<file path="src/rtl/set_dispatch.sv">
// Job FIFO in front of a single-outstanding set-counting engine. Jobs are issued
// in order, each engine answer (or a timeout) becomes a tagged result record.
module set_dispatch #(
  parameter int FIFO_DEPTH = 4,
  parameter int TIMEOUT    = 1023
) (
  input  logic        clk,
  input  logic        rst,
  input  logic        job_valid,
  output logic        job_ready,
  input  logic [23:0] job_central,
  input  logic [11:0] job_radius,
  input  logic [1:0]  job_mode,
  output logic        set_en,
  output logic [23:0] set_central,
  output logic [11:0] set_radius,
  output logic [1:0]  set_mode,
  input  logic        set_valid,
  input  logic [7:0]  set_candidate,
  output logic        res_valid,
  output logic [7:0]  res_candidate,
  output logic [3:0]  res_tag,
  output logic        res_err,
  input  logic        res_ready
);
  localparam int AW = $clog2(FIFO_DEPTH);
  localparam int CW = $clog2(FIFO_DEPTH) + 1;
  // The wait counter only ever holds 0..TIMEOUT-1.
  localparam int TW = (TIMEOUT > 1) ? $clog2(TIMEOUT) : 1;

  typedef struct packed {
    logic [23:0] central;
    logic [11:0] radius;
    logic [1:0]  mode;
  } job_t;

  typedef enum logic [1:0] {IDLE, ISSUE, WAIT, HOLD} state_t;

  job_t            mem [FIFO_DEPTH];
  job_t            head;
  logic [AW-1:0]   wr_ptr, rd_ptr;
  logic [CW-1:0]   count;
  logic            push, pop;
  state_t          state;
  logic [3:0]      tag;
  logic [TW-1:0]   cnt;

  assign job_ready = (count != CW'(FIFO_DEPTH));
  assign push      = job_valid && job_ready;
  assign pop       = (state == IDLE) && (count != '0) && !res_valid;
  assign head      = mem[rd_ptr];

  always_ff @(posedge clk) begin
    if (push) mem[wr_ptr] <= {job_central, job_radius, job_mode};
  end

  always_ff @(posedge clk) begin
    if (rst) begin
      wr_ptr <= '0;
      rd_ptr <= '0;
      count  <= '0;
    end else begin
      if (push) wr_ptr <= wr_ptr + AW'(1);
      if (pop)  rd_ptr <= rd_ptr + AW'(1);
      count <= count + CW'(push) - CW'(pop);
    end
  end

  always_ff @(posedge clk) begin
    if (rst) begin
      state         <= IDLE;
      tag           <= '0;
      cnt           <= '0;
      set_en        <= 1'b0;
      set_central   <= '0;
      set_radius    <= '0;
      set_mode      <= '0;
      res_valid     <= 1'b0;
      res_candidate <= '0;
      res_tag       <= '0;
      res_err       <= 1'b0;
    end else begin
      case (state)
        IDLE: if (pop) begin
          set_central <= head.central;
          set_radius  <= head.radius;
          set_mode    <= head.mode;
          set_en      <= 1'b1;
          state       <= ISSUE;
        end
        ISSUE: begin
          set_en <= 1'b0;
          cnt    <= '0;
          state  <= WAIT;
        end
        // An answer in the last allowed cycle still beats the timeout.
        WAIT: if (set_valid) begin
          res_valid     <= 1'b1;
          res_candidate <= set_candidate;
          res_err       <= 1'b0;
          res_tag       <= tag;
          tag           <= tag + 4'd1;
          state         <= HOLD;
        end else if (cnt == TW'(TIMEOUT - 1)) begin
          res_valid     <= 1'b1;
          res_candidate <= '0;
          res_err       <= 1'b1;
          res_tag       <= tag;
          tag           <= tag + 4'd1;
          state         <= HOLD;
        end else begin
          cnt <= cnt + TW'(1);
        end
        HOLD: if (res_ready) begin
          res_valid <= 1'b0;
          state     <= IDLE;
        end
        default: state <= IDLE;
      endcase
    end
  end
endmodule

</file>
<file path="config.mk">
export PLATFORM = asap7
export DESIGN_NAME = set_dispatch
export DESIGN_NICKNAME = d
export VERILOG_FILES = /design/src/rtl/set_dispatch.sv
export SDC_FILE = /design/constraint.sdc
export NUM_CORES = 1
export LEC_CHECK = 0
export ABC_AREA = 0
export BUFFER_PORTS_ARGS = -buffer_cell BUFx2_ASAP7_75t_R
export CAP_MARGIN = 20
export CORE_ASPECT_RATIO = 1.4
export CORE_UTILIZATION = 54
export CORNER = BC
export DETAILED_ROUTE_END_ITERATION = 10
export PLACE_DENSITY = 0.76
export SLEW_MARGIN = 20
export SYNTH_ARGS = -nofsm -noshare
export SYNTH_HDL_FRONTEND = slang
export SYNTH_SLANG_ARGS = --single-unit
</file>
<file path="constraint.sdc">
# times in ps, capacitances in fF
create_clock -name clk -period 326 [get_ports clk]
set_input_delay 65.2 -clock clk [delete_from_list [all_inputs] [get_ports clk]]
set_output_delay 65.2 -clock clk [all_outputs]
set_load 2 [all_outputs]
</file>
== Yosys cells after proc, flatten, opt, wreduce, memory -nomap -nowiden ==
Memory sizes are Yosys's and may differ from the RTL's. A register that Yosys moved wholly into a read port is not among the register bits.
Cells that the tools add are included.

* RAM bits: 152
* Output and inout bits: 54
* Word-level logic and storage cells: 67
* Input bits: 51
* Bits in registers: 38
* Memories: 1

{| class="wikitable"
|+ Memories
! memory !! words !! bits a word !! read ports !! clocked after memory_dff !! write ports !! RTL line !! text
|-
| mem || 4 || 38 || 1 || 1 || 1 || 39 || <nowiki>job_t mem [FIFO_DEPTH];</nowiki>
|}

* Reduce and logical (&&, ||, !) cells: 16
* Equality and inequality tests: 10
* Add/subtract/negate cells: 6
* Multiplexer cells: 23

{| class="wikitable"
|+ Operator list
! operator !! count
|-
| 2-to-1 mux 10 bit || 2
|-
| case mux 10 bit (2 select lines) || 1
|-
| 2-to-1 mux 4 bit || 4
|-
| 2-to-1 mux 8 bit || 2
|-
| adder 10 x 1 -> 10 bit, second input constant || 1
|-
| == test 10 bit, second input constant || 1
|-
| AND reduction 3 bit || 3
|-
| 2-to-1 mux 2 bit || 4
|-
| inequality test 2 bit, second input constant || 4
|-
| case mux 2 bit (4 select lines) || 1
|-
| nonzero test 2 bit || 4
|-
| 2-to-1 mux 1 bit || 7
|-
| inequality test 3 bit, second input constant || 2
|-
| AND reduction 2 bit || 3
|-
| adder 2 x 1 -> 2 bit, second input constant || 2
|-
| adder 4 x 1 -> 4 bit, second input constant || 1
|-
| == test 2 bit, second input constant || 2
|-
| case mux 1 bit (2 select lines) || 2
|-
| adder 3 x 1 -> 3 bit || 1
|-
| logical AND 1 bit || 3
|-
| nonzero test 3 bit || 1
|-
| subtractor 3 x 1 -> 3 bit || 1
|-
| == test 2 x 1 -> 1 bit, second input constant || 1
|-
| zero test 2 bit || 1
|-
| zero test 1 bit || 1
|}

== Depth between registers and ports, before layout ==
Gate-level depths: netlist (run 1).

* Word-level depth: 5
* Depth in mapped cells: 10

== Worst setup path after synthesis (run 1) ==
Ideal clock, no wire load.

* Path type: register to register
* Start point: reg state[0]
* End point: reg count[2]
* Arrival: 238.8 ps
* Path buffers: 3
* Stages on the path, launching flop included: 11
* Required time: 311.0 ps
* Clock period less this slack: 253.9 ps
* Path slack: 72.1 ps
* Path through: DFFHQNx1 BUFx2 AND3x1 OA21x2 BUFx2 BUFx2 NAND2x1 FAx1 XNOR2x2 XNOR2x2 AND2x2

* Longest elaborated chain between the ends: 4

{| class="wikitable"
|+ Ends and longest elaborated chain
! item !! RTL line !! text
|-
| start: declaration || 44 || <nowiki>state_t state;</nowiki>
|-
| start signal: assignment || 71 || <nowiki>state <= IDLE;</nowiki>
|-
| start signal: assignment || 89 || <nowiki>state <= ISSUE;</nowiki>
|-
| start signal: assignment || 94 || <nowiki>state <= WAIT;</nowiki>
|-
| zero test 2 bit || 50 || <nowiki>assign pop = (state == IDLE) && (count != '0) && !res_valid;</nowiki>
|-
| logical AND 1 bit (2 in series) || 50 ||
|-
| subtractor 3 x 1 -> 3 bit || 65 || <nowiki>count <= count + CW'(push) - CW'(pop);</nowiki>
|-
| end signal: assignment || 65 ||
|-
| end: declaration || 42 || <nowiki>logic [CW-1:0] count;</nowiki>
|}

No other way between the ends.
A chain may end at the register's enable or synchronous reset.

== Worst setup path in the final report (run 1) ==
* Start point: reg count[1]
* End point: reg count[2]

* Longest elaborated chain between the ends: 4

{| class="wikitable"
|+ Ends and longest elaborated chain
! item !! RTL line
|-
| inequality test 3 bit / nonzero test 3 bit (equally long branches) || 48, 50
|-
| logical AND 1 bit, on equally long branches || 49, 50
|-
| adder 3 x 1 -> 3 bit / logical AND 1 bit (equally long branches) || 65, 50
|-
| subtractor 3 x 1 -> 3 bit * || 65
|}

Mark *: on every way between the ends. The rest lies on a longest branch, timed or not.

==> run metrics, run 1 <==
status complete, no violations; cts bufs inserted 25; Clk pwr share 0.171; Fillers about 1400; Worst path slowest cell DFFHQNx1; Mapped Nets 1178; fin nets between 1000 and 1500; largest net degree at the start of global routing roughly 50; final hold vios 0; Die Area approximately 340 um^2; DR vias between 9000 and 10000; worst path bufs/invs 0; yosys warns 1; share of cells above drive strength 1 0.322; CTS resizes 0; TritonRoute pass-1 iters 4; fin util 0.603; Worst Path Required 387 ps; FMAX slightly below 4000 MHz; post-CTS setup buffers 0; number of buffers added on ports 104; H-tree depth reported by CTS 1; global-route wire length before repair about 4.3 mm; WP data arrival roughly 320 ps; NetSw between 1.5 and 2 mW; routed wire length between 2 and 3 mm; Final TNS setup 0 ps; clk sinks approximately 230; vias in the first global route approximately 9000; CTS tree done; grt total ovfl 0; Worst Tran Pin Value approximately 160 ps; clock latency on the worst-skew pair just over 70 ps; Yosys reg bits about 230; worst hold margin approximately 11 ps; die width 15.8 um; crit end category flop; HP Class in2reg; startpoint types flop; DP Cell Count roughly 1300; Root Buffer BUFx4; delay-heaviest family, CP XOR/XNOR gates; # hold bufs at CTS 0; RSZ-0062 raised after global routing false; VDD IR max approximately 10 mV; Avg WL per Cell approximately 2 um; FP Rows around 70; gr usage total 0.0970; fin cells 1358; DRC viols 0; total I/O pin count roughly 110; Crit Path Max Fanout 21; HPWL Detailed ~1.8 mm; diode count 0; Internal Power approximately 3.4 mW; Seq/Total Area, Yosys 0.460; post-route ant nets 0; chip height 21.4 um; Setup Crit Path Kind reg2reg; Pins Over Slew Limit 0; synthesized area per cell 0.128 um^2; Gate Count Post-Synth around 1100; period utilisation layout 0.779; Max clock buf depth 3; Cell Chain, Critical Path NAND2x1 -> OA21x2 -> XNOR2x2 -> NOR2x1 -> FAx1 -> XNOR2x2 -> XNOR2x2 -> AND2x2; Setup-failing EPs final 0; Most common cell on crit path XNOR2x2; clk slew on worst S/H paths about 14 ps; Seq pwr share 0.429; post-route M2 wirelength approximately 1 mm; Starting Density 0.548; Clock Skew about 5 ps; Max transition margin 0.504; leakage power between 90 and 100 nW; Sw Share 0.318; Min Clock Period, post-route 254 ps; power share of the combinational group 0.401; Final Power approximately 5 mW; GP Congestion between 0.5 and 0.6; WL M4 approximately 220 um; Mapped Area roughly 140 um^2; Core Area around 260 um^2; vias per inst about 7.0; P per Cell Area between 30000 and 40000 mW/mm^2; WL M3 1.41 mm; max cap viols 0; DRT iter0 DRCs ~160; slowest stage delay, CP roughly 49 ps; Netlist cell types 31; Area growth syn-to-layout 10.1%; FF-to-FF setup slack ~72 ps
==> power by group through the flow <==
stage               registers [mW]  logic, mW  clock network, mW
floorplan                     2.16       1.80                  0
global placement              2.20       2.01                  0
detailed placement            2.21       2.02                  0
CTS                           2.17       2.03              0.863
global route                  2.19       2.12              0.899
finish                        2.17       2.03              0.862
==> placed cells by master (no fill, tap or decap), types with 3 or more instances in the layout <==
cell,n
BUFx4f,11
BUFx4,3
AND3x2,3
AOI211x1,14
BUFx2,109
AND4x1,26
BUFx6f,9
AO21x1,171
OA21x2,67
OR4x1,7
AND3x1,33
BUFx3,14
OA211x2,61
NOR2x1,85
XNOR2x2,6
BUFx8,22
AO22x1,6
BUFx12,3
OR2x2,4
INVx1,132
OR3x1,22
DFFHQNx1,226
OAI21x1,7
AND2x2,70
NAND2x1,86
AOI21x1,5
==> final timing paths <==
kind,from,endpoint,cells after the start
setup / recovery,count[1],count[2],8
hold / removal,job_central[17],mem[0][31],2
hold reg to reg,cnt[7],cnt[7],1
setup reg to reg,count[1],count[2],8
==> flip-flops by register name, summed over array words and instances, names as in the netlist <==
signal	cells
cnt	10
state	2
tag	4
set_radius	12
set_mode	2
wr_ptr	2
set_central	24
res_candidate	8
res_err	1
mem	152
count	3
res_valid	1
set_en	1
rd_ptr	2
res_tag	4
==> layout make-up <==
class / count / area, um^2 / share of cell area
multi-input cells: 685 / 66.2 / 0.416
inverters: 132 / 5.77 / 0.0363
clock buffers: 44 / 6.50 / 0.0408
repair buffers: 127 / 10.1 / 0.0635
flip-flops and latches: 228 / 66.5 / 0.418
well taps: 142 / 4.14 / 0.0260
==> per-stage QoR <==
step           instance area [um^2]  worst slack [ps]
3_3_place_gp                    153              69.9
6_report                        159              72.1
4_1_cts                         159              72.1
2_1_floorplan                   145              72.1
5_1_grt                         159              61.9
3_5_place_dp                    153              68.1
==> logic make-up (layout without fill, tap and decap cells) <==
| group | count (synthesis) | after routing | synth area share |
|---|---|---|---|
| buffers and inverters | 213 | 303 | 0.0830 |
| AOI/OAI and AO/OA | 334 | 334 | 0.235 |
| xor gates and xnor gates | 7 | 7 | 0.00776 |
| DFF | 228 | 228 | 0.460 |
| adders and majority gates | 1 | 1 | 0.00141 |
| and+or+nand+nor | 343 | 343 | 0.214 |
==> synth_stat cells (all sizes together) <==
master / count / area, um^2
AOI211: 14 / 2.45
NOR2: 85 / 7.44
OR4: 7 / 0.714
AO22: 8 / 1.08
AND4: 26 / 2.65
XOR2: 1 / 0.160
AOI21: 5 / 0.583
XNOR2: 6 / 0.962
OA211: 61 / 7.12
AND3: 36 / 3.16
OA21: 67 / 6.84
OR2: 4 / 0.350
INV: 132 / 5.77
NAND3: 2 / 0.321
AO21: 172 / 15.1
FA: 1 / 0.204
NOR3: 1 / 0.160
BUF: 81 / 6.23
OAI21: 7 / 0.816
NAND2: 86 / 7.52
OR3: 23 / 2.03
DFFHQN: 228 / 66.5
OR5: 1 / 0.117
AND2: 72 / 6.42
==> per-layer routing <==
metal / track usage / share of wire / vias up
M7: 0 / 0 / -
M6: 0 / 0 / 0
M5: 0.0195 / 0.025 / 0
M4: 0.0211 / 0.082 / 84
M3: 0.212 / 0.52 / 410
M2: 0.215 / 0.38 / 5192
M1: - / - / 3872
==> worst reg2reg max path, stage delays in order (launching register included) <==
cell and delay, ps:
DFFHQNx1 49, NAND2x1 26, OA21x2 44, XNOR2x2 33, NOR2x1 11, FAx1 20
XNOR2x2 29, XNOR2x2 20, AND2x2 14
Note: power is estimated with default switching activity, not from simulation.
==> run 2, diff against run 1 <==
Settings changed: ABC_AREA 0 to 1.
Clock period 326 ps to 260 ps, I/O delays scaled along.
==> run 2 against run 1 <==
Area after synthesis rose by 1.1%. Die area is 0.97% higher. Sequential share of layout area fell by 1.4 points. Cell count grew 2.9%. Critical path type unchanged. Critical endpoint unchanged. Largest power group unchanged. Highest routed layer unchanged.
==> run metrics, run 2 <==
clock latency on the worst-skew pair 71 ps; Top reg by flops mem; worst setup path start count[1]; VDD IR max 10.7 mV; reg2reg start count[1]; Mapped Area 146 um^2; Largest register FFs roughly 150; largest net degree at the start of global routing 77; Sw Share 0.322; max cap viols 0; Seq/Total Area, Yosys 0.455; Simple-Gate Fraction of Synth Area 0.205; Gate Count Post-Synth 1112; yosys warns 1; cts bufs inserted 25; FF/Latch Area 66.5 um^2; most frequent cells in the layout DFFHQNx1 (227), OA21x2 (147), AO21x1 (146), BUFx2 (146), NAND2x1 (138); Most used DFF post-synth DFFHQNx1; Clock Skew 5.63 ps; grt total ovfl 0; TritonRoute pass-1 iters 4; Max transition margin 0.717; WP data arrival 284 ps; Worst Path Required between 300 and 400 ps; Netlist cell types 30; Setup Crit Path Kind reg2reg; largest family of logic cells by synthesized area compound AO/OA/AOI/OAI gates; routed wire length roughly 2.6 mm; diode count 0; clk slew on worst S/H paths between 10 and 15 ps; xor and xnor area share after synthesis 0.00658; terminus of the critical flop-to-flop path count[2]; Max clock buf depth 3; HPWL Detailed between 1.5 and 2 mm; fin cells 1398; Final TNS setup 0 ps; top flop regs mem x152, set_central x24, set_radius x12; Worst path slowest cell DFFHQNx1; Post-synth ARST share 0; fin nets 1291; DRT iter0 DRCs around 160; vias in the first global route 9036; Seq pwr share 0.420; Pins Over Slew Limit 0; final hold vios 0; CTS tree done; number of buffers added on ports approximately 100; crit end category flop; Worst Tran Pin Value between 90 and 100 ps; Min Clock Period, post-route around 220 ps; synthesized area per cell around 0.13 um^2; period utilisation layout 0.854; top post-synthesis cells by count DFFHQNx1 (228), OA21x2 (147), AO21x1 (146); DP Cell Count ~1300; Starting Density 0.550; most instantiated library cell after synthesis DFFHQNx1; compound-gate portion of the synthesized area 0.260; chip height approximately 21 um; CTS resizes 0; share of the synthesized area in the top cell type 0.455; Critical path destination count[2]; H-tree depth reported by CTS 1; worst r2r path cells 11; NetSw 2.11 mW; DRC viols 0; GP Congestion between 0.5 and 0.6; leakage power approximately 100 nW; synth top area cells DFFHQNx1 (45%), OA21x2 (10%), AO21x1 (8.7%), NAND2x1 (8.3%), NOR2x1 (7.4%); Cell Chain, Critical Path AND2x4 -> NAND2x2 -> NAND2x2 -> INVx1 -> XOR2x2 -> NAND2x1 -> INVx1 -> FAx1 -> XOR2x2 -> AOI21x1 -> OA21x2; Avg WL per Cell 1.85 um; Setup-failing EPs final 0; power share of the combinational group 0.418; share of cells above drive strength 1 0.361; clk sinks around 230; Mapped Nets approximately 1200; Yosys reg bits 228; Core Area 266 um^2; FP Rows 71; Crit Path Max Fanout 5; startpoint types flop; DR vias around 9500; status complete, no violations; P per Cell Area about 40000 mW/mm^2; HP Class in2reg; area of the multi-input gates 69.2 um^2; Adder-Cell Fraction of Synth Area 0.00140; fin util 0.619; vias per inst a little under 7; global-route wire length before repair roughly 4.2 mm; WP depth 11; commonest non-fill, non-tap cell in the layout DFFHQNx1; # hold bufs at CTS 36; total I/O pin count about 110; worst path bufs/invs 2; post-CTS setup buffers 0; FF-to-FF setup slack about 38 ps; Clk pwr share 0.162; cell accounting for the most synthesized area DFFHQNx1; slowest stage delay, CP 48 ps; die width between 15 and 20 um; Fillers 1386; post-route ant nets 0; Internal Power between 4 and 5 mW; FMAX 4500 MHz; RSZ-0062 raised after global routing false; Root Buffer BUFx4; delay-heaviest family, CP simple AND/OR/NAND/NOR gates; gr usage total 0.0917; Die Area about 340 um^2; Area growth syn-to-layout 12.6%
## run 2: worst min path at each step
stage	from	end	slack, ps	depth (start not counted)
final	job_central[0]	mem[1][14]	9	3
after global routing	res_ready	state[1]	4	3
after CTS	job_central[10]	mem[3][24]	0.3	2
after detailed placement	cnt[7]	cnt[7]	37	1
after global placement	cnt[7]	cnt[7]	36	1
after floorplan	cnt[7]	cnt[7]	36	1
## run 2: power groups by stage
stage          sequential, mW  combinational, mW  clock [mW]
2_1_floorplan            2.76               2.41           0
4_1_cts                  2.75               2.74        1.07
3_3_place_gp             2.79               2.70           0
5_1_grt                  2.78               2.86        1.11
6_report                 2.75               2.73        1.06
3_5_place_dp             2.79               2.72           0
## run 2: cell families (layout without fill, tap and decap cells)
logic type                 count (synthesis)  after routing
adders and majority gates                  1              1
and+or+nand+nor                          336            336
AOI/OAI and AO/OA                        379            379
buffers and inverters                    162            306
xor gates and xnor gates                   6              6
DFF                                      228            228
## run 2: tightest hold or removal path, cell delays in order
cell and delay, ps:
BUFx2 10, BUFx2 14, AO21x1 15
## run 2: layer usage
metal  global-route usage  up-vias  wire length (um)
M5                 0.0228        0                90
M1                      -     3887                 -
M2                  0.211     5097              1020
M6                      0        0                 0
M4                 0.0193       89               197
M7                      0        -                 0
M3                  0.192      397              1280
## run 2: area by class of cell
class / count / share of cell area
Multi-Input combinational cell: 722 / 0.421
Timing Repair Buffer: 175 / 0.0875
Clock buffer: 44 / 0.0391
Tap cell: 142 / 0.0252
Inverter: 87 / 0.0233
Sequential cell: 228 / 0.404
## run 2: metrics by stage
stage / hold WS (ps) / area [um^2] / worst slack (ps) / total power, mW
after detailed placement: 36.6 / 155 / 33.8 / 5.51
after floorplan: 35.6 / 146 / 21.5 / 5.17
after global placement: 36.4 / 155 / 36.5 / 5.49
after global routing: 4.04 / 165 / 28.4 / 6.75
final: 9.15 / 165 / 37.9 / 6.54
after CTS: 0.262 / 164 / 38.3 / 6.56
